This run uses the ASAP7 PDK with modified .lib files. The gates' delay, capacitance and power values were changed, so the results differ from those of the original ASAP7. The other PDK files (.lef, .gds, wire RC) are unchanged.

### config.mk
export PLATFORM = asap7
export DESIGN_NAME = timepulse_gen
export DESIGN_NICKNAME = d
export VERILOG_FILES = /design/src/rtl/timepulse_gen.sv
export SDC_FILE = /design/constraint.sdc
export NUM_CORES = 1
export LEC_CHECK = 0
export ABC_AREA = 0
export BUFFER_PORTS_ARGS = -buffer_cell BUFx2_ASAP7_75t_R
export CELL_PAD_IN_SITES_DETAIL_PLACEMENT = 1
export CELL_PAD_IN_SITES_GLOBAL_PLACEMENT = 1
export CORE_MARGIN = 2
export CORE_UTILIZATION = 45
export CORNER = TC
export DETAILED_ROUTE_END_ITERATION = 6
export GPL_TIMING_DRIVEN = 0
export PLACE_DENSITY = 0.83
export SLEW_MARGIN = 15
export SYNTH_ARGS = -nofsm -noshare
export SYNTH_HDL_FRONTEND = slang
export SYNTH_SLANG_ARGS = --single-unit
export TC_NLDM_LIB_FILES = /design/modified/asap7sc7p5t_AO_RVT_TT_nldm_211120.lib /design/modified/asap7sc7p5t_INVBUF_RVT_TT_nldm_220122.lib /design/modified/asap7sc7p5t_OA_RVT_TT_nldm_211120.lib /design/modified/asap7sc7p5t_SIMPLE_RVT_TT_nldm_211120.lib /design/modified/asap7sc7p5t_SEQ_RVT_TT_nldm_220123.lib
### constraint.sdc
# times in ps, capacitances in fF
create_clock -name clk -period 500 [get_ports clk]
set_input_delay 100 -clock clk [delete_from_list [all_inputs] [get_ports clk]]
set_output_delay 100 -clock clk [all_outputs]
set_load 1 [all_outputs]
### src/rtl/timepulse_gen.sv
// rtl/timepulse_gen.sv - AGC memory-cycle-time timepulse generator with monitor stop/step
module timepulse_gen #(
    parameter int DIV = 4,
    parameter int CW  = 16
) (
    input  logic          clk,
    input  logic          rst,
    input  logic          mstp,
    input  logic          mstrt,
    output logic [11:0]   t,
    output logic          phs2,
    output logic          phs4,
    output logic          mct_end,
    output logic          stopped,
    output logic [CW-1:0] mct_cnt
);

    // Sub-timepulse counter width; a one-bit counter still covers DIV == 2.
    localparam int SW = (DIV > 2) ? $clog2(DIV) : 1;
    localparam logic [SW-1:0] SUB_LAST = SW'(DIV - 1);
    localparam logic [SW-1:0] SUB_HALF = SW'(DIV / 2 - 1);
    localparam logic [11:0]   TP_T01   = 12'h001;

    typedef enum logic {
        RUN     = 1'b0,
        STOPPED = 1'b1
    } mode_t;

    mode_t          mode_q;
    logic [11:0]    tp_q;
    logic [SW-1:0]  sub_q;
    logic [CW-1:0]  cnt_q;

    logic           run;
    logic           sub_last;
    logic           at_mct_end;
    logic [CW-1:0]  cnt_d;

    assign run        = (mode_q == RUN);
    assign sub_last   = (sub_q == SUB_LAST);
    assign at_mct_end = run && tp_q[11] && sub_last;
    assign cnt_d      = cnt_q + 1'b1;

    // Timing state machine: sub-step counter, timepulse ring, MCT counter and stop/step mode.
    always_ff @(posedge clk) begin
        if (rst) begin
            mode_q <= RUN;
            tp_q   <= TP_T01;
            sub_q  <= '0;
            cnt_q  <= '0;
        end else begin
            case (mode_q)
                RUN: begin
                    if (!sub_last) begin
                        sub_q <= sub_q + 1'b1;
                    end else begin
                        sub_q <= '0;
                        if (tp_q[11]) begin
                            // MCT boundary: the only point where mstp is looked at.
                            cnt_q <= cnt_d;
                            tp_q  <= TP_T01;
                            if (mstp) begin
                                mode_q <= STOPPED;
                            end
                        end else begin
                            tp_q <= {tp_q[10:0], tp_q[11]};
                        end
                    end
                end
                STOPPED: begin
                    // Leave on a step pulse or once the stop request is withdrawn.
                    if (mstrt || !mstp) begin
                        mode_q <= RUN;
                        tp_q   <= TP_T01;
                        sub_q  <= '0;
                    end
                end
                default: begin
                    mode_q <= RUN;
                    tp_q   <= TP_T01;
                    sub_q  <= '0;
                end
            endcase
        end
    end

    // Outputs are pure decodes of state so the NOR network sees values that only move on posedge.
    assign t       = run ? tp_q : 12'h000;
    assign phs2    = run && (sub_q == SUB_HALF);
    assign phs4    = run && sub_last;
    assign mct_end = at_mct_end;
    assign stopped = (mode_q == STOPPED);
    assign mct_cnt = cnt_q;

endmodule

### asap7_excerpts/config.mk
# Some lines of asap7/config.mk
# The design's config.mk overrides what is set with ?=.
export DONT_USE_CELLS          = *x1p*_ASAP7* *xp*_ASAP7*
export DONT_USE_CELLS          += SDF* ICG*
export IO_PLACER_H             ?= M4
export IO_PLACER_V             ?= M5
export MIN_ROUTING_LAYER       ?= M2
export MIN_CLK_ROUTING_LAYER   ?= M4
export MAX_ROUTING_LAYER       ?= M7
### asap7_excerpts/tech.lef
# Some lines of asap7/lef/asap7_tech_1x_201209.lef
LAYER M1
  TYPE ROUTING ;
  DIRECTION VERTICAL ;
  PITCH 0.036 ;
  WIDTH 0.018 ;
END M1
LAYER M2
  TYPE ROUTING ;
  DIRECTION HORIZONTAL ;
  WIDTH 0.018 ;
  PITCH 0.045 0.036 ;
END M2
LAYER M3
  TYPE ROUTING ;
  DIRECTION VERTICAL ;
  PITCH 0.036 ;
  WIDTH 0.018 ;
END M3
LAYER M4
  TYPE ROUTING ;
  DIRECTION HORIZONTAL ;
  PITCH 0.048 ;
  WIDTH 0.024 ;
END M4
LAYER M5
  TYPE ROUTING ;
  DIRECTION VERTICAL ;
  PITCH 0.048 ;
  WIDTH 0.024 ;
END M5
LAYER M6
  TYPE ROUTING ;
  DIRECTION HORIZONTAL ;
  PITCH 0.064 ;
  WIDTH 0.032 ;
END M6
LAYER M7
  TYPE ROUTING ;
  DIRECTION VERTICAL ;
  PITCH 0.064 ;
  WIDTH 0.032 ;
  TYPE ROUTING ;
  DIRECTION VERTICAL ;
END M7
# Some lines of asap7/lef/asap7sc7p5t_28_R_1x_220121a.lef
SITE asap7sc7p5t
  CLASS CORE ;
  SIZE 0.054 BY 0.270 ;
END asap7sc7p5t
### asap7_excerpts/setRC.tcl
# Some lines of asap7/setRC.tcl
# kohm/um and fF/um, for estimates until the routed wires are extracted.
set_layer_rc -layer M2 -resistance 4.62311E-02 -capacitance 1.84542E-01
set_layer_rc -layer M3 -resistance 3.63251E-02 -capacitance 1.53955E-01
set_layer_rc -layer M4 -resistance 2.03083E-02 -capacitance 1.89434E-01
set_layer_rc -layer M5 -resistance 1.93005E-02 -capacitance 1.71593E-01
set_layer_rc -layer M6 -resistance 1.18619E-02 -capacitance 1.76146E-01
set_layer_rc -layer M7 -resistance 1.25311E-02 -capacitance 1.47030E-01
set_wire_rc -signal -resistance 3.23151E-02 -capacitance 1.73323E-01
set_wire_rc -clock -resistance 5.13971E-02 -capacitance 1.44549E-01
### asap7_excerpts/modified/cells.lib
/* modified .lib: these are not the original PDK's values */
/* Excerpt of the modified library that the flow read. Cells: for some kinds of gate, the type with
   the most instances after synthesis of run 1. It also covers part of the worst setup path after
   synthesis of run 1. Delay tables are given for some arcs of that path, cut to the rows and
   columns near its slews and loads. Further tables are examples, with their first few index points
   only. All files have the units and conditions of the first. Other cells, attributes and tables
   are omitted. */
/* /design/modified/asap7sc7p5t_AO_RVT_TT_nldm_211120.lib (modified) */
library (asap7sc7p5t_AO_RVT_TT_nldm_211120) {
  delay_model : table_lookup;
  capacitive_load_unit (1,ff);
  leakage_power_unit : "1pW";
  time_unit : "1ps";
  voltage_unit : "1V";
  nom_voltage : 0.7;
  lu_table_template (delay_template_7x7_x1) {
    variable_1 : input_net_transition;
    variable_2 : total_output_net_capacitance;
  }
  power_lut_template (power_template_7x7_x1) {
    variable_1 : input_transition_time;
    variable_2 : total_output_net_capacitance;
  }
  cell (AOI21x1_ASAP7_75t_R) {
    area : 0.11664;
    leakage_power () {
      value : 222.178;
    }
    pin (Y) {
      direction : output;
      function : "(!A1 * !B) + (!A2 * !B)";
      max_capacitance : 23.04;
      timing () {
        related_pin : "A1";
        timing_sense : negative_unate;
        timing_type : combinational;
        cell_rise (delay_template_7x7_x1) {
          index_1 ("5, 10, 20");
          index_2 ("0.36, 0.72");
          values ( \
            "11.5136, 13.6668", \
            "13.271, 15.4038", \
            "15.8932, 18.4607" \
          );
        }
      }
      internal_power () {
        related_pin : "B";
        when : "(!A1 * !A2)";
        rise_power (power_template_7x7_x1) {
          index_1 ("5, 10, 20");
          index_2 ("0.36, 0.72");
          values ( \
            "0.205462, 0.208659", \
            "0.200809, 0.204785", \
            "0.200597, 0.200547" \
          );
        }
      }
    }
    pin (A1) {
      direction : input;
      capacitance : 1.39065;
      rise_capacitance : 1.37354;
      fall_capacitance : 1.39065;
    }
    pin (A2) {
      direction : input;
      capacitance : 1.20411;
      rise_capacitance : 1.20411;
      fall_capacitance : 1.20308;
    }
    pin (B) {
      direction : input;
      capacitance : 1.41796;
      rise_capacitance : 1.41796;
      fall_capacitance : 1.4155;
    }
  }
}
/* /design/modified/asap7sc7p5t_INVBUF_RVT_TT_nldm_220122.lib (modified) */
library (asap7sc7p5t_INVBUF_RVT_TT_nldm_211120) {
  lu_table_template (delay_template_7x7_x1) {
    variable_1 : input_net_transition;
    variable_2 : total_output_net_capacitance;
  }
  cell (BUFx2_ASAP7_75t_R) {
    area : 0.0729;
    leakage_power () {
      value : 152.797;
    }
    pin (Y) {
      direction : output;
      function : "A";
      max_capacitance : 92.16;
      timing () {
        related_pin : "A";
        timing_sense : positive_unate;
        timing_type : combinational;
        cell_rise (delay_template_7x7_x1) {
          index_1 ("10, 20, 40");
          index_2 ("5.76, 11.52, 23.04");
          values ( \
            "21.8533, 30.7141, 48.293", \
            "24.282, 33.1407, 50.756", \
            "28.5846, 37.4812, 55.0513" \
          );
        }
      }
    }
    pin (A) {
      direction : input;
      capacitance : 0.630449;
      rise_capacitance : 0.630449;
      fall_capacitance : 0.630391;
    }
  }
  cell (BUFx3_ASAP7_75t_R) {
    area : 0.08748;
    pin (Y) {
      direction : output;
      function : "A";
      max_capacitance : 92.16;
      timing () {
        related_pin : "A";
        timing_sense : positive_unate;
        timing_type : combinational;
        cell_fall (delay_template_7x7_x1) {
          index_1 ("10, 20");
          index_2 ("2.88, 5.76, 11.52, 23.04");
          values ( \
            "15.8361, 18.7292, 23.8671, 33.6441", \
            "18.662, 21.5391, 26.5466, 36.3146" \
          );
        }
      }
    }
    pin (A) {
      direction : input;
      capacitance : 0.742916;
      rise_capacitance : 0.742916;
      fall_capacitance : 0.742888;
    }
  }
  cell (INVx1_ASAP7_75t_R) {
    area : 0.04374;
    leakage_power () {
      value : 58.321;
    }
    pin (Y) {
      direction : output;
      function : "!A";
      max_capacitance : 46.08;
    }
    pin (A) {
      direction : input;
      capacitance : 0.576533;
      rise_capacitance : 0.576533;
      fall_capacitance : 0.576272;
    }
  }
  cell (INVx2_ASAP7_75t_R) {
    area : 0.05832;
    pin (Y) {
      direction : output;
      function : "!A";
      max_capacitance : 92.16;
      timing () {
        related_pin : "A";
        timing_sense : negative_unate;
        timing_type : combinational;
        cell_rise (delay_template_7x7_x1) {
          index_1 ("10, 20");
          index_2 ("2.88, 5.76");
          values ( \
            "8.83805, 13.3832", \
            "11.7072, 16.4166" \
          );
        }
      }
    }
    pin (A) {
      direction : input;
      capacitance : 1.10931;
      rise_capacitance : 1.10931;
      fall_capacitance : 1.1082;
    }
  }
}
/* /design/modified/asap7sc7p5t_OA_RVT_TT_nldm_211120.lib (modified) */
library (asap7sc7p5t_OA_RVT_TT_nldm_211120) {
  lu_table_template (delay_template_7x7_x1) {
    variable_1 : input_net_transition;
    variable_2 : total_output_net_capacitance;
  }
  cell (OAI21x1_ASAP7_75t_R) {
    area : 0.11664;
    leakage_power () {
      value : 148.49;
    }
    pin (Y) {
      direction : output;
      function : "(!A1 * !A2) + (!B)";
      max_capacitance : 46.08;
      timing () {
        related_pin : "A1";
        timing_sense : negative_unate;
        timing_type : combinational;
        cell_rise (delay_template_7x7_x1) {
          index_1 ("5, 10, 20");
          index_2 ("0.72, 1.44, 2.88");
          values ( \
            "8.05865, 10.2815, 14.693", \
            "9.24191, 11.4871, 15.9264", \
            "11.6963, 14.0579, 18.5128" \
          );
        }
      }
    }
    pin (A1) {
      direction : input;
      capacitance : 1.53511;
      rise_capacitance : 1.53511;
      fall_capacitance : 1.51393;
    }
    pin (A2) {
      direction : input;
      capacitance : 1.31445;
      rise_capacitance : 1.31445;
      fall_capacitance : 1.31434;
    }
    pin (B) {
      direction : input;
      capacitance : 1.72595;
      rise_capacitance : 1.723;
      fall_capacitance : 1.72595;
    }
  }
}
/* /design/modified/asap7sc7p5t_SIMPLE_RVT_TT_nldm_211120.lib (modified) */
library (asap7sc7p5t_SIMPLE_RVT_TT_nldm_211120) {
  lu_table_template (delay_template_7x7_x1) {
    variable_1 : input_net_transition;
    variable_2 : total_output_net_capacitance;
  }
  power_lut_template (power_template_7x7_x1) {
    variable_1 : input_transition_time;
    variable_2 : total_output_net_capacitance;
  }
  cell (AND2x2_ASAP7_75t_R) {
    area : 0.08748;
    leakage_power () {
      value : 218.688;
    }
    pin (Y) {
      direction : output;
      function : "(A * B)";
      max_capacitance : 92.16;
      timing () {
        related_pin : "A";
        timing_sense : positive_unate;
        timing_type : combinational;
        cell_rise (delay_template_7x7_x1) {
          index_1 ("5, 10");
          index_2 ("1.44, 2.88");
          values ( \
            "18.4443, 21.8454", \
            "19.594, 22.9849" \
          );
        }
      }
    }
    pin (A) {
      direction : input;
      capacitance : 0.647657;
      rise_capacitance : 0.647657;
      fall_capacitance : 0.629938;
    }
    pin (B) {
      direction : input;
      capacitance : 0.705271;
      rise_capacitance : 0.704874;
      fall_capacitance : 0.705271;
    }
  }
  cell (NAND2x1_ASAP7_75t_R) {
    area : 0.08748;
    leakage_power () {
      value : 88.4984;
    }
    pin (Y) {
      direction : output;
      function : "(!A) + (!B)";
      max_capacitance : 46.08;
      timing () {
        related_pin : "A";
        timing_sense : negative_unate;
        timing_type : combinational;
        cell_rise (delay_template_7x7_x1) {
          index_1 ("5, 10, 20");
          index_2 ("0.72, 1.44");
          values ( \
            "12.245, 15.7427", \
            "14.2691, 17.8817", \
            "18.5858, 22.1303" \
          );
        }
      }
    }
    pin (A) {
      direction : input;
      capacitance : 1.41596;
      rise_capacitance : 1.41596;
      fall_capacitance : 1.36418;
    }
    pin (B) {
      direction : input;
      capacitance : 1.41617;
      rise_capacitance : 1.41405;
      fall_capacitance : 1.41617;
    }
  }
  cell (NOR2x1_ASAP7_75t_R) {
    area : 0.08748;
    leakage_power () {
      value : 77.139;
    }
    pin (Y) {
      direction : output;
      function : "(!A * !B)";
      max_capacitance : 46.08;
      timing () {
        related_pin : "A";
        timing_sense : negative_unate;
        timing_type : combinational;
        cell_fall (delay_template_7x7_x1) {
          index_1 ("20, 40");
          index_2 ("0.72, 1.44");
          values ( \
            "14.8905, 17.9052", \
            "19.739, 23.969" \
          );
        }
      }
    }
    pin (A) {
      direction : input;
      capacitance : 0.951292;
      rise_capacitance : 0.915556;
      fall_capacitance : 0.951292;
    }
    pin (B) {
      direction : input;
      capacitance : 0.966321;
      rise_capacitance : 0.966321;
      fall_capacitance : 0.963974;
    }
  }
  cell (OR3x1_ASAP7_75t_R) {
    area : 0.08748;
    leakage_power () {
      value : 94.835;
    }
    pin (Y) {
      direction : output;
      function : "(A) + (B) + (C)";
      max_capacitance : 46.08;
      timing () {
        related_pin : "A";
        timing_sense : positive_unate;
        timing_type : combinational;
        cell_rise (delay_template_7x7_x1) {
          index_1 ("5, 10, 20");
          index_2 ("0.72, 1.44, 2.88");
          values ( \
            "10.5107, 12.9284, 17.5228", \
            "11.8345, 14.2476, 18.8492", \
            "14.1058, 16.5247, 21.1314" \
          );
        }
      }
      internal_power () {
        related_pin : "C";
        rise_power (power_template_7x7_x1) {
          index_1 ("5, 10");
          index_2 ("0.72, 1.44");
          values ( \
            "0.0840406, 0.0875568", \
            "0.080942, 0.0843929" \
          );
        }
      }
    }
    pin (A) {
      direction : input;
      capacitance : 0.615169;
      rise_capacitance : 0.615169;
      fall_capacitance : 0.612988;
    }
    pin (B) {
      direction : input;
      capacitance : 0.575184;
      rise_capacitance : 0.563413;
      fall_capacitance : 0.575184;
    }
    pin (C) {
      direction : input;
      capacitance : 0.575482;
      rise_capacitance : 0.562612;
      fall_capacitance : 0.575482;
    }
  }
  cell (XNOR2x1_ASAP7_75t_R) {
    area : 0.17496;
    leakage_power () {
      value : 220.731;
    }
    pin (Y) {
      direction : output;
      function : "(A * B) + (!A * !B)";
      max_capacitance : 46.08;
      timing () {
        related_pin : "A";
        timing_sense : positive_unate;
        timing_type : combinational;
        when : "B";
        cell_rise (delay_template_7x7_x1) {
          index_1 ("5, 10, 20");
          index_2 ("0.72, 1.44, 2.88");
          values ( \
            "27.6374, 30.753, 35.7245", \
            "29.6957, 32.6743, 37.76", \
            "34.1842, 37.1478, 42.2932" \
          );
        }
      }
    }
    pin (A) {
      direction : input;
      capacitance : 1.41319;
      rise_capacitance : 1.38231;
      fall_capacitance : 1.41319;
    }
    pin (B) {
      direction : input;
      capacitance : 1.41021;
      rise_capacitance : 1.40006;
      fall_capacitance : 1.41021;
    }
  }
}
/* /design/modified/asap7sc7p5t_SEQ_RVT_TT_nldm_220123.lib (modified) */
library (asap7sc7p5t_SEQ_RVT_TT_nldm_220123) {
  lu_table_template (delay_template_7x7) {
    variable_1 : input_net_transition;
    variable_2 : total_output_net_capacitance;
  }
  power_lut_template (passive_power_template_7x1) {
    variable_1 : input_transition_time;
  }
  cell (DFFHQNx1_ASAP7_75t_R) {
    area : 0.2916;
    leakage_power () {
      value : 353.795;
    }
    pin (QN) {
      direction : output;
      function : "IQN";
      max_capacitance : 46.08;
      timing () {
        related_pin : "CLK";
        timing_sense : non_unate;
        timing_type : rising_edge;
        cell_fall (delay_template_7x7) {
          index_1 ("5, 10");
          index_2 ("0.72, 1.44");
          values ( \
            "38.1331, 42.5284", \
            "39.5937, 43.9879" \
          );
        }
      }
    }
    pin (CLK) {
      direction : input;
      capacitance : 0.564936;
      rise_capacitance : 0.564616;
      fall_capacitance : 0.564936;
      internal_power () {
        when : "(!D * !QN)";
        fall_power (passive_power_template_7x1) {
          index_1 ("5, 10, 20");
          values ( \
            "0.522192, 0.519069, 0.5137" \
          );
        }
      }
    }
    pin (D) {
      direction : input;
      capacitance : 0.664998;
      rise_capacitance : 0.664998;
      fall_capacitance : 0.66129;
    }
    ff (IQN,IQNN) {
      clocked_on : "CLK";
      next_state : "!D";
    }
  }
}
The following results are with the modified .lib, not the original.
# [Yosys cells after proc, flatten, opt, wreduce, memory -nomap -nowiden]
# Index checks and enable logic that the tools add are counted.
# W data, S select, Z words.
[totals] regBits=31 latch_bits=0 ram_bits=0 mem_bits_ro=0 output_inout_bits=32 elab_cells=32 memories=0
[op_classes] add_sub_neg=2 n_mul=0 n_div=0 n_lt_le_gt_ge=0 n_eq_ne=4 n_shift=0 mux=13 bitwise_logic=1 n_reduce_logical=8
[op_table] operator="$mux W12" count=4
[op_table] operator="$pmux W12 S2" count=1
[op_table] operator="$add A16 B1 Y16 const B" count=1
[op_table] operator="$logic_and A1 B1 Y1" count=4
[op_table] operator="$mux W1" count=4
[op_table] operator="$mux W2" count=2
[op_table] operator="$ne A2 B1 Y1 const B" count=2
[op_table] operator="$pmux W2 S2" count=1
[op_table] operator="$reduce_and A3 Y1" count=1
[op_table] operator="$add A2 B1 Y2 const B" count=1
[op_table] operator="$eq A2 B1 Y1 const B" count=1
[op_table] operator="$eq A2 B2 Y1 const B" count=1
[op_table] operator="$pmux W1 S2" count=1
[op_table] operator="$reduce_and A2 Y1" count=1
[op_table] operator="$logic_not A1 Y1" count=1
[op_table] operator="$logic_or A1 B1 Y1" count=1
[op_table] operator="$not A1 Y1" count=1

# [Longest topological paths before layout]
# Gate-level depths: netlist of run 1.
[logic_depth] depth_word=4 mapped_depth=6

# [Worst setup path after synthesis of run 1]
# Ideal clock, no wire load.
[synth_timing] path_type="reg-to-output" from="register mode_q (netlist: stopped)" to="output port t[8]" t_arrival_ps=147.5 path_slack_ps=252.5 path_stages_with_launch=6 path_cell_list="DFFHQNx1 BUFx3 INVx2 BUFx2 BUFx2 NOR2x1"
[synth_between] elab_chain_len=1
[synth_lines] element="from (decl)" line="29" text="mode_t mode_q;"
[synth_lines] element="from (signal assigned)" line="47" text="mode_q <= RUN;"
[synth_lines] element="from (signal assigned)" line="63" text="mode_q <= STOPPED;"
[synth_lines] element="from (signal assigned)" line="73" text="mode_q <= RUN;"
[synth_lines] element="$mux W12" line="88" text="assign t = run ? tp_q : 12'h000;"
[synth_lines] element="to (decl)" line="10" text="output logic [11:0] t,"
# Every way passes these cells.

# [Worst setup path after layout of run 1]
# Same ends and word-level chain as after synthesis.

# [Use of the excerpt's cells after synthesis of run 1]
[synth_cell_usage] cell="DFFHQNx1" count=31 area_um2=9.040
[synth_cell_usage] cell="OR3x1" count=24 area_um2=2.100
[synth_cell_usage] cell="INVx1" count=23 area_um2=1.006
[synth_cell_usage] cell="NOR2x1" count=13 area_um2=1.137
[synth_cell_usage] cell="AOI21x1" count=11 area_um2=1.283
[synth_cell_usage] cell="BUFx2" count=10 area_um2=0.729
[synth_cell_usage] cell="OAI21x1" count=7 area_um2=0.816
[synth_cell_usage] cell="AND2x2" count=7 area_um2=0.612
[synth_cell_usage] cell="XNOR2x1" count=3 area_um2=0.525
[synth_cell_usage] cell="NAND2x1" count=3 area_um2=0.262
[synth_cell_usage] cell="BUFx3" count=2 area_um2=0.175
[synth_cell_usage] cell="INVx2" count=2 area_um2=0.117
[synth_cell_usage] cell="other types (15)" count=61 area_um2=6.984
[synth_cell_usage] cell="total" count=197 area_um2=24.786

# [Slew, load and delay along the worst setup path after synthesis of run 1]
# Ideal clock, no wire load.
[synth_launch] path_type="reg-to-output" launch_clock_arrival_ps=0.0
[synth_arcs] cell="DFFHQNx1" pins="CLK -> QN" edges="rise -> fall" input_slew_ps=0.0 fanout=1 load_cap_fF=0.74 arc_delay_ps=36.8 out_arrival_ps=36.8
[synth_arcs] cell="BUFx3" pins="A -> Y" edges="fall -> fall" input_slew_ps=15.9 fanout=9 load_cap_fF=6.97 arc_delay_ps=21.5 out_arrival_ps=58.3
[synth_arcs] cell="INVx2" pins="A -> Y" edges="fall -> rise" input_slew_ps=15.5 fanout=9 load_cap_fF=5.15 arc_delay_ps=14.1 out_arrival_ps=72.3
[synth_arcs] cell="BUFx2" pins="A -> Y" edges="rise -> rise" input_slew_ps=20.0 fanout=10 load_cap_fF=5.77 arc_delay_ps=24.3 out_arrival_ps=96.6
[synth_arcs] cell="BUFx2" pins="A -> Y" edges="rise -> rise" input_slew_ps=22.3 fanout=10 load_cap_fF=9.65 arc_delay_ps=30.8 out_arrival_ps=127.4
[synth_arcs] cell="NOR2x1" pins="A -> Y" edges="rise -> fall" input_slew_ps=35.2 fanout=1 load_cap_fF=1.00 arc_delay_ps=20.1 out_arrival_ps=147.5
[synth_path_end] t_arrival_ps=147.5 required_ps=400.0 path_slack_ps=252.5

The following results are with the modified .lib, not the original.
==> qor.txt, run 1 <==
RSZ-0062 raised after global routing = false
Power Total = 0.117 mW
Leakage Power = 35.2 nW
Root buf cell = BUFx2
Critical Path Start = stopped$_SDFF_PP0_
Area delta synth->final = 18.5%
Die ar. = 130 um^2
Largest net degree at the start of global routing = 11
Max clock buf depth = 2
Hold Fails Final Rpt = 0
Layout cell share with drive strength beyond 1 = 37.7%
Clock skew = 3.85 ps
Net Count, Synth = 201
Hold-critical path depth = 2
Number of port buffers = 34
# clock sinks = 31
Final worst-path setup slack = 174 ps
CP Class = register to primary output
Pre-CTS WS = 223 ps
Worst Path Arrival = 226 ps
Vias in the first global route = 1847
Reg2reg setup slack = 289 ps
Peak Freq = 3060 MHz
Area of the multi-input gates = 13.4 um^2
Critical path endpoint category = primary output
Count leader, synth = DFFHQNx1
Drc violations = 0
H-tree depth = 2
Vias per cell = 6.74
Insertion delay to the later sink of the worst-skew pair = 42 ps
Hold Path Origin = mct_cnt[15]$_SDFFE_PP0P_
Via count = 1962
Area leader, netlist = DFFHQNx1
Required @ worst endpoint = 400 ps
Nets = 242
Post-synthesis sequential area ratio = 36.5%
Global route overflow = 0
Drt initial violations = 41
Async SR Flop Fraction = 0%
DIE WIDTH = 11.4 um
Area contributors post-synth = DFFHQNx1 (36%), OR3x1 (8.5%), AOI21x1 (5.2%), OR5x1 (5.2%), NOR2x1 (4.6%)
Antenna diodes = 0
Core ar. = 51.6 um^2
Worst-Margin Slew = 63.7 ps
Mapped cell area = 24.8 um^2
Synth Register Bits = 31
Slew Viols, Final = 0
Max VDD drop = 1230 uV
# rows = 26
Post-CTS setup repair buffer count = 0
Hold crit path type = register to register
Critical path startpoint category = register
Reg2reg start = sub_q[1]$_SDFFE_PP0P_
Hold Path Sink = mct_cnt[15]$_SDFFE_PP0P_
DRT Wirelength = 539 um
Initial Util = 48.1%
Syn Area/Cell = 0.126 um^2
Fin crit share = 65.3%
Gate Count Post-Synth = 197
Clk slew on worst S/H paths = 29 ps
TritonCTS clock tree = built
WHS = 62.7 ps
Reg area = 9.04 um^2
Post-route ant nets = 0
DR pass1 iterations = 4
Max_slew headroom = 80.1%
I/O pin cnt = 36
Worst flop-to-flop path endpoint = mct_cnt[5]$_SDFFE_PP0P_
CTS buffer count = 5
Resize count post-CTS = 0
Netlist cell types = 27
Final setup viols = 0
Final setup TNS = 0 ps
Syn. warnings = 1
Top post-synthesis cells by count = DFFHQNx1 (31), OR3x1 (24), INVx1 (23)
Placed wire-length estimate = 412 um
Cts-stage hold buffer count = 0
Area share of the largest cell type after synthesis = 36.5%
Die extent in y = 11.4 um
Cell Pwr Density = 3980 nW/um^2
Post-detailed-route wirelength per cell = 1.85 um
Final worst path period need = 326 ps
First-pass GRT wire length = 869 um
Most used flip-flop cell after synthesis = DFFHQNx1
Worst R2R Path Depth = 5
Routability cong. = 0.540
Worst-path maximum fanout = 10
Max_cap viols = 0
Fill cells = 400
GR Util All Layers = 4.93%
Status = finished clean
## cell families after synthesis
kind of cell	share of synthesized area [%]
AND/OR/NAND/NOR	37.3
AO/OA/AOI/OAI	14.8
flip-flops	36.5
buffers and inverters	9.35
XOR/XNOR	2.12
## area by class of cell
class,count,share of cell area (%)
multi-input combinational,127,45.7
sequential,31,30.8
timing repair buffer,34,8.44
tap,52,5.16
buffer,14,4.07
inverter,25,3.82
clock buffer,5,1.24
clock inverter,3,0.745
## metrics by stage
step                      cells  cell area, um^2  util [%]
after floorplan             197             24.8         -
after global routing        291             29.4      57.0
after CTS                   291             29.4      57.0
after global placement      283             28.8      55.8
after detailed placement    283             28.8      55.8
final                       291             29.4      57.0
## registers in the layout, summed over array words and instances, names as in the netlist
name     cells
sub_q        2
stopped      1
tp_q        12
mct_cnt     16
## placed cells by master (no fill, tap or decap), drive strengths merged
cell type	instances
DFFHQN	31
OR3	24
OA211	1
OR4	11
AND3	11
BUF	53
XNOR2	3
AND5	2
NOR3	3
NAND2	3
OR2	7
OA21	6
AO21	2
OA31	3
OR5	11
INV	28
AOI21	11
NOR2	13
AND4	2
OAI21	7
AND2	7
## metal layers
layer	up-vias	track usage [%]	wire length (um)
M1	766	-	-
M2	1060	10.6	221
M3	112	9.81	256
M4	24	2.33	50
M5	0	1.16	11
M6	0	0	0
M7	-	0	0
## power breakdown
part | internal, mW | leakage, nW | switching (mW)
registers | 0.0670 | 10.5 | 0.00101
logic | 0.00253 | 24.1 | 0.00534
clock network | 0.0102 | 0.644 | 0.0309
## worst max-delay path by stage
stage | end | slack (ps) | cells past startpoint
final | t[8] | 174 | 6
after global routing | t[8] | 163 | 6
after CTS | t[8] | 174 | 6
after detailed placement | t[8] | 223 | 6
after global placement | t[8] | 224 | 6
after floorplan | t[8] | 252 | 5
## worst max-delay path: stages, from the launching register on
cell and delay, ps:
DFFHQNx1 44, BUFx3 22, INVx2 17, BUFx2 28
BUFx2 33, NOR2x1 19, BUFx2 18
Power figures use the tool's default switching activity.
==> run 2, diff against run 1 <==
--- a/config.mk
+++ b/config.mk
@@ -5,16 +5,16 @@
 export SDC_FILE = /design/constraint.sdc
 export NUM_CORES = 1
 export LEC_CHECK = 0
-export ABC_AREA = 0
+export ABC_AREA = 1
 export BUFFER_PORTS_ARGS = -buffer_cell BUFx2_ASAP7_75t_R
 export CELL_PAD_IN_SITES_DETAIL_PLACEMENT = 1
 export CELL_PAD_IN_SITES_GLOBAL_PLACEMENT = 1
 export CORE_MARGIN = 2
-export CORE_UTILIZATION = 45
+export CORE_UTILIZATION = 39
 export CORNER = TC
 export DETAILED_ROUTE_END_ITERATION = 6
 export GPL_TIMING_DRIVEN = 0
-export PLACE_DENSITY = 0.83
+export PLACE_DENSITY = 0.78
 export SLEW_MARGIN = 15
 export SYNTH_ARGS = -nofsm -noshare
 export SYNTH_HDL_FRONTEND = slang
==> constraint.sdc (replaced) <==
# times in ps, capacitances in fF
create_clock -name clk -period 300 [get_ports clk]
set_input_delay 60 -clock clk [delete_from_list [all_inputs] [get_ports clk]]
set_output_delay 60 -clock clk [all_outputs]
set_load 1 [all_outputs]
The following results are with the modified .lib, not the original.
==> run 2 against run 1 <==
Clock skew shrank 0.82 ps. Global-route usage is 0.52 points lower. Sequential cell count did not move. Largest cell class unchanged.
==> qor.txt, run 2 <==
CP Class = register to primary output
Status = finished clean
H-tree depth = 2 (unchanged)
Area contributors post-synth = DFFHQNx1 (34%), NOR2x1 (11%), OAI21x1 (10%), INVx1 (8.2%), OA21x2 (4.3%)
Fin crit share = 89.8%
Root buf cell = BUFx2
Top post-synthesis cells by count = INVx1 (49), NOR2x1 (34), DFFHQNx1 (31)
Gate Count Post-Synth = 231 (+17%)
Commonest cells after routing, fill and taps aside = INVx1 (50), BUFx2 (45), NOR2x1 (34), DFFHQNx1 (31), OAI21x1 (23)
# clock sinks = 31 (unchanged)
Core ar. = 63.4 um^2 (+23%)
Vias per cell = 5.77 (-14%)
Critical path startpoint category = register
Clock skew = 3.04 ps (-0.815 ps)
Required @ worst endpoint = 240 ps (-160 ps)
Initial Util = 41.3% (-6.7 points)
Hold Path Sink = mct_cnt[6]$_SDFFE_PP0P_
Max_cap viols = 0 (unchanged)
# rows = 29 (+12%)
Cts-stage hold buffer count = 0 (unchanged)
Power Total = 0.203 mW (+73%)
Number of flip-flops under the largest register name = 16 (unchanged)
Drc violations = 0 (unchanged)
M3 Wirelength = 241 um (-5.9%)
Post-CTS setup repair buffer count = 0 (unchanged)
CP Buf/Inv Count = 4 (-1)
Worst R2R Path Depth = 8 (+3)
M2 Wirelength = 224 um (+1.4%)
Hold Fails Final Rpt = 0 (unchanged)
TritonCTS clock tree = built
Nets = 277 (+14%)
Layout cell share with drive strength beyond 1 = 33.6% (-4.1 points)
Insertion delay to the later sink of the worst-skew pair = 40 ps (about the same)
Worst-path maximum fanout = 10 (unchanged)
Syn Area/Cell = 0.113 um^2 (-9.8%)
Critical path endpoint category = primary output
RSZ-0062 raised after global routing = false
Vias in the first global route = 1883 (+1.9%)
DR top layer = M5
Die ar. = 149 um^2 (+14%)
DIE WIDTH = 12.2 um (+6.8%)
Worst Path Arrival = 209 ps (-17 ps)
Area delta synth->final = 18.2%
Routability cong. = 0.538 (-0.33%)
Final setup viols = 0 (unchanged)
Most used flip-flop cell after synthesis = DFFHQNx1
Placed wire-length estimate = 416 um (+0.92%)
Max_slew headroom = 80.1% (about the same)
Hold crit path type = input pin to register
Reg2reg start = stopped$_SDFF_PP0_
WHS = 37.8 ps (-24.8 ps)
Hold-critical path depth = 2 (unchanged)
Syn. warnings = 1 (unchanged)
Pre-CTS WS = 65.0 ps (-158 ps)
Final worst-path setup slack = 30.5 ps (-143 ps)
Area share of the largest cell type after synthesis = 34.5% (-2.0 points)
Area of the multi-input gates = 13.9 um^2 (+3.5%)
Post-detailed-route wirelength per cell = 1.57 um (-15%)
Reg2reg setup slack = 66 ps (-223 ps)
Leakage Power = 36.1 nW (+2.5%)
Post-synthesis sequential area ratio = 34.5% (-2.0 points)
Slew Viols, Final = 0 (unchanged)
I/O pin cnt = 36 (unchanged)
Via count = 1914 (-2.4%)
Peak Freq = 3710 MHz
Count leader, synth = INVx1
Fill cells = 481 (+20%)
Final setup TNS = 0 ps (unchanged)
Post-route ant nets = 0 (unchanged)
Hold Path Origin = rst
Max clock buf depth = 2 (unchanged)
M4 Routed Length = 41 um (-18%)
Resize count post-CTS = 0 (unchanged)
Largest net degree at the start of global routing = 11 (unchanged)
Max stage delay on crit path = 66 ps (+22 ps)
DR pass1 iterations = 2 (-2)
Global route overflow = 0 (unchanged)
Async SR Flop Fraction = 0% (unchanged)
First-pass GRT wire length = 861 um (-0.92%)
Placed Cells incl. Taps = 324 (+14%)
Worst path top cell family by delay = flip-flops
Net Count, Synth = 235 (+17%)
Die extent in y = 12.2 um (+6.8%)
Worst flop-to-flop path endpoint = mct_cnt[14]$_SDFFE_PP0P_
DRT Wirelength = 521 um (-3.3%)
Final worst path period need = 269 ps
Crit-path slowest cell = DFFHQNx1
Number of port buffers = 35 (+2.9%)
Clk slew on worst S/H paths = 26 ps (-3 ps)
Drt initial violations = 15 (-63%)
Worst-Margin Slew = 63.6 ps (-0.172 ps)
Antenna diodes = 0 (unchanged)
Synth Register Bits = 31 (unchanged)
Critical-path cell list = INVx4 > OR2x2 > OR2x6 > BUFx12f > INVx2 > BUFx2
Commonest non-fill, non-tap cell in the layout = INVx1
Max VDD drop = 2300 uV (+88%)
Cell Pwr Density = 6540 nW/um^2 (+64%)
Mapped cell area = 26.2 um^2 (+5.8%)
GR Util All Layers = 4.41% (-0.52 points)
Netlist cell types = 25 (-7.4%)
Area leader, netlist = DFFHQNx1
Reg area = 9.04 um^2 (unchanged)
Cell Count, Final, Fillers Out = 332 (+14%)
CTS buffer count = 5 (unchanged)
==> run 2: cell types whose count changed in the layout (fill, tap and decap cells not counted), moves of 7 or more <==
| cell | before | now |
|---|---|---|
| OR3x1 | 24 | 5 |
| OR5x1 | 11 | 0 |
| AND3x1 | 5 | 12 |
| OAI21x1 | 7 | 23 |
| NOR2x1 | 13 | 34 |
| INVx1 | 23 | 50 |
| AOI21x1 | 11 | 0 |
| NAND2x1 | 3 | 12 |
==> run 2: cells by family after synthesis <==
kind of cell           share of synthesized area (%)
buffers and inverters                           12.5
and+or+nand+nor                                 33.7
AOI/OAI and AO/OA                               19.3
DFF                                             34.5
==> run 2: stage by stage <==
| step | util (%) | area, um^2 |
|---|---|---|
| 3_3_place_gp | 48.0 | 30.5 |
| 6_report | 48.9 | 31.0 |
| 5_1_grt | 48.9 | 31.0 |
| 3_5_place_dp | 48.0 | 30.5 |
| 4_1_cts | 48.9 | 31.0 |
| 2_1_floorplan | - | 26.2 |
==> run 2: layout make-up <==
cell class	count	area share, %
multi-input cells	138	44.8
well taps	58	5.46
repair buffers	35	8.24
clock buffers	5	1.18
clock inverters	3	0.518
plain buffers	8	2.59
flip-flops and latches	31	29.2
inverters	54	8.00
==> run 2: worst max path at each step <==
stage	start	to	slack (ps)	depth (start not counted)
finish	stopped$_SDFF_PP0_	mct_end	31	6
detailed placement	mstrt	tp_q[10]$_SDFFE_PP0P_	65	7
floorplan	stopped$_SDFF_PP0_	mct_cnt[14]$_SDFFE_PP0P_	79	8
global route	stopped$_SDFF_PP0_	mct_end	23	6
global placement	mstrt	tp_q[4]$_SDFFE_PP0P_	63	6
CTS	stopped$_SDFF_PP0_	mct_end	29	6
==> run 2: report_power, final <==
part / internal [mW] / switching, mW / leakage (nW)
logic: 0.00960 / 0.0139 / 25.1
clock network: 0.0153 / 0.0484 / 0.528
registers: 0.114 / 0.00184 / 10.5
==> run 2: metal layers <==
metal,global-route usage [%],vias up
M1,-,803
M2,9.51,1030
M3,8.60,59
M4,2.28,22
M5,1.01,0
M6,0,0
M7,0,-
==> run 2: worst reg2reg max path: stages, from the launching register on <==
cell      delay, ps
DFFHQNx1         66
INVx4            18
OR2x2            24
OR2x6            23
BUFx12f          15
OR3x2            35
NOR2x1           18
OAI21x1          12
NOR2x2           12
==> run 3, diff against run 2 <==
--- a/config.mk
+++ b/config.mk
@@ -10,11 +10,11 @@
 export CELL_PAD_IN_SITES_DETAIL_PLACEMENT = 1
 export CELL_PAD_IN_SITES_GLOBAL_PLACEMENT = 1
 export CORE_MARGIN = 2
-export CORE_UTILIZATION = 39
+export CORE_UTILIZATION = 35
 export CORNER = TC
 export DETAILED_ROUTE_END_ITERATION = 6
 export GPL_TIMING_DRIVEN = 0
-export PLACE_DENSITY = 0.78
+export PLACE_DENSITY = 0.71
 export SLEW_MARGIN = 15
 export SYNTH_ARGS = -nofsm -noshare
 export SYNTH_HDL_FRONTEND = slang
The following results are with the modified .lib, not the original.
==> run 3 against run 2 <==
First-iteration DRC count is 73% higher. Global-route usage is 0.22 points lower. Non-clock buffer count stayed put. Maximum frequency is 1.7% lower. Routed wire length is 2.9% higher. Worst setup slack worse by 4.7 ps. Total power is 2.7% higher. Critical path depth stayed put. Clock skew is 1.4 ps higher. Critical path type unchanged. Largest cell class unchanged.
==> qor.txt, run 3 (synthesis gave the netlist of run 2 again) <==
I/O pin cnt = 36 (unchanged)
Hold Path Sink = mct_cnt[6]$_SDFFE_PP0P_
Final worst-path setup slack = 25.9 ps (-4.67 ps)
Pre-CTS WS = 61.7 ps (-3.32 ps)
Final worst path period need = 274 ps (+4.67 ps)
Hold-critical path depth = 2 (unchanged)
Power Total = 0.208 mW (+2.7%)
CP Class = register to primary output
Antenna diodes = 0 (unchanged)
Fin crit share = 91.4% (+1.6 points)
Drc violations = 0 (unchanged)
Core ar. = 71.9 um^2 (+13%)
Cell Pwr Density = 6680 nW/um^2 (+2.1%)
Area post-placement = 30.6 um^2 (+0.38%)
Post-CTS setup repair buffer count = 0 (unchanged)
Post-layout instance area = 31.2 um^2 (+0.56%)
Max stage delay on crit path = 68 ps (+2 ps)
Hold crit path type = input pin to register
Slew Viols, Final = 0 (unchanged)
Max_slew headroom = 79.6% (-0.58 points)
Net Sw Power = 0.0678 mW (+5.8%)
Post-route ant nets = 0 (unchanged)
Required @ worst endpoint = 240 ps (about the same)
Vias per cell = 5.62 (-2.6%)
DR pass1 iterations = 2 (unchanged)
Status = finished clean
Worst-Margin Slew = 65.4 ps (+1.87 ps)
Reg2reg setup slack = 62 ps (-4 ps)
Cts-stage hold buffer count = 0 (unchanged)
Layout cell share with drive strength beyond 1 = 33.9% (+0.36 points)
Clock group share of total power = 33.3% (+1.9 points)
Fraction of power consumed by sequential logic = 55.5% (-1.5 points)
Sw Ratio = 32.6% (+0.96 points)
Placed wire-length estimate = 425 um (+2.1%)
Fill cells = 515 (+7.1%)
Final setup TNS = 0 ps (unchanged)
Commonest cells after routing, fill and taps aside = INVx1 (49), BUFx2 (45), NOR2x1 (34), DFFHQNx1 (31), OAI21x1 (23)
Hold Fails Final Rpt = 0 (unchanged)
Commonest non-fill, non-tap cell in the layout = INVx1
Worst-path maximum fanout = 10 (unchanged)
Worst Path Arrival = 214 ps (+5 ps)
CTS buffer count = 5 (unchanged)
Via count = 1887 (-1.4%)
Root buf cell = BUFx2
Reg area = 9.04 um^2 (unchanged)
Critical path startpoint category = register
GR Util All Layers = 4.18% (-0.22 points)
Worst path top cell family by delay = flip-flops
DRT Wirelength = 536 um (+2.9%)
Int Power = 0.140 mW (+1.3%)
Post-detailed-route wirelength per cell = 1.60 um (+1.7%)
Final setup viols = 0 (unchanged)
H-tree depth = 2 (unchanged)
Global route overflow = 0 (unchanged)
First-pass GRT wire length = 888 um (+3.1%)
Largest net degree at the start of global routing = 11 (unchanged)
Vias in the first global route = 1846 (-2.0%)
Max_cap viols = 0 (unchanged)
# rows = 31 (+6.9%)
Clock skew = 4.42 ps (+1.38 ps)
Critical path endpoint category = primary output
Critical-path cell list = INVx4 > OR2x2 > OR2x6 > BUFx12f > INVx2 > BUFx2
Die extent in y = 12.7 um (+3.7%)
Die ar. = 160 um^2 (+7.6%)
Combinational share of power = 11.3% (-0.3 points)
Clk slew on worst S/H paths = 29 ps (+3 ps)
Initial Util = 36.5% (-4.9 points)
TritonCTS clock tree = built
Hold Path Origin = rst
Reg2reg start = stopped$_SDFF_PP0_
Leakage Power = 36.2 nW (+0.32%)
Area delta synth->final = 18.9%
Routability cong. = 0.542 (+0.71%)
Drt initial violations = 26 (+11)
Insertion delay to the later sink of the worst-skew pair = 42 ps (+2 ps)
Max VDD drop = 1350 uV (-41%)
Resize count post-CTS = 0 (unchanged)
RSZ-0062 raised after global routing = false
Number of port buffers = 35 (unchanged)
Post-layout util = 43.4% (-5.5 points)
Worst R2R Path Depth = 8 (unchanged)
Peak Freq = 3650 MHz (-1.7%)
Area of the multi-input gates = 13.9 um^2 (unchanged)
Worst flop-to-flop path endpoint = mct_cnt[14]$_SDFFE_PP0P_
Crit-path slowest cell = DFFHQNx1
Number of flip-flops under the largest register name = 16 (unchanged)
CP Buf/Inv Count = 4 (unchanged)
Nets = 277 (unchanged)
# clock sinks = 31 (unchanged)
DIE WIDTH = 12.7 um (+3.7%)
Max clock buf depth = 2 (unchanged)
run 3: cell count changes in the layout (fill, tap and decap cells not counted):
cell   delta
INVx3     +1
INVx2     -1
INVx4     +1
INVx1     -1
run 3: layout make-up:
type | instances | area share [%]
clock inverter | 3 | 0.702
inverter | 54 | 7.96
sequential | 31 | 29.0
multi-input combinational | 138 | 44.6
buffer | 8 | 2.57
clock buffer | 5 | 1.17
timing repair buffer | 35 | 8.19
tap | 62 | 5.80
run 3: power by group through the flow:
| stage | sequential (mW) | combinational [mW] | clock [mW] |
|---|---|---|---|
| after global routing | 0.116 | 0.0248 | 0.0735 |
| after CTS | 0.116 | 0.0238 | 0.0697 |
| after detailed placement | 0.120 | 0.0237 | 0 |
| after global placement | 0.120 | 0.0236 | 0 |
| after floorplan | 0.120 | 0.0190 | 0 |
| final | 0.115 | 0.0234 | 0.0692 |
run 3: per-layer routing:
metal / vias to the layer above / global-route usage, % / wire length, um
M7: - / 0 / 0
M6: 0 / 0 / 0
M5: 2 / 1.63 / 20
M4: 24 / 1.88 / 40
M3: 67 / 7.63 / 235
M2: 991 / 9.35 / 240
M1: 803 / - / -
run 3: worst max-delay path by stage:
stage                       startpoint                       end  slack (ps)  cells past startpoint
global placement                 mstrt      tp_q[4]$_SDFFE_PP0P_          61                      6
global route        stopped$_SDFF_PP0_                   mct_end          17                      6
floorplan           stopped$_SDFF_PP0_  mct_cnt[14]$_SDFFE_PP0P_          79                      8
detailed placement               mstrt     tp_q[10]$_SDFFE_PP0P_          62                      7
finish              stopped$_SDFF_PP0_                   mct_end          26                      6
CTS                 stopped$_SDFF_PP0_                   mct_end          26                      6
run 3: stage by stage:
step | hold slack [ps] | cells
after global placement | 45.3 | 328
final | 36.3 | 336
after detailed placement | 45.9 | 328
after floorplan | 44.5 | 231
after global routing | 34.0 | 336
after CTS | 35.4 | 336
run 3: worst reg2reg max path: cells and delay by family, from the launching register on:
| kind | cells | stage delay (ps) |
|---|---|---|
| AOI/OAI and AO/OA | 1 | 13 |
| buffers and inverters | 2 | 34 |
| DFF | 1 | 68 |
| and+or+nand+nor | 5 | 113 |
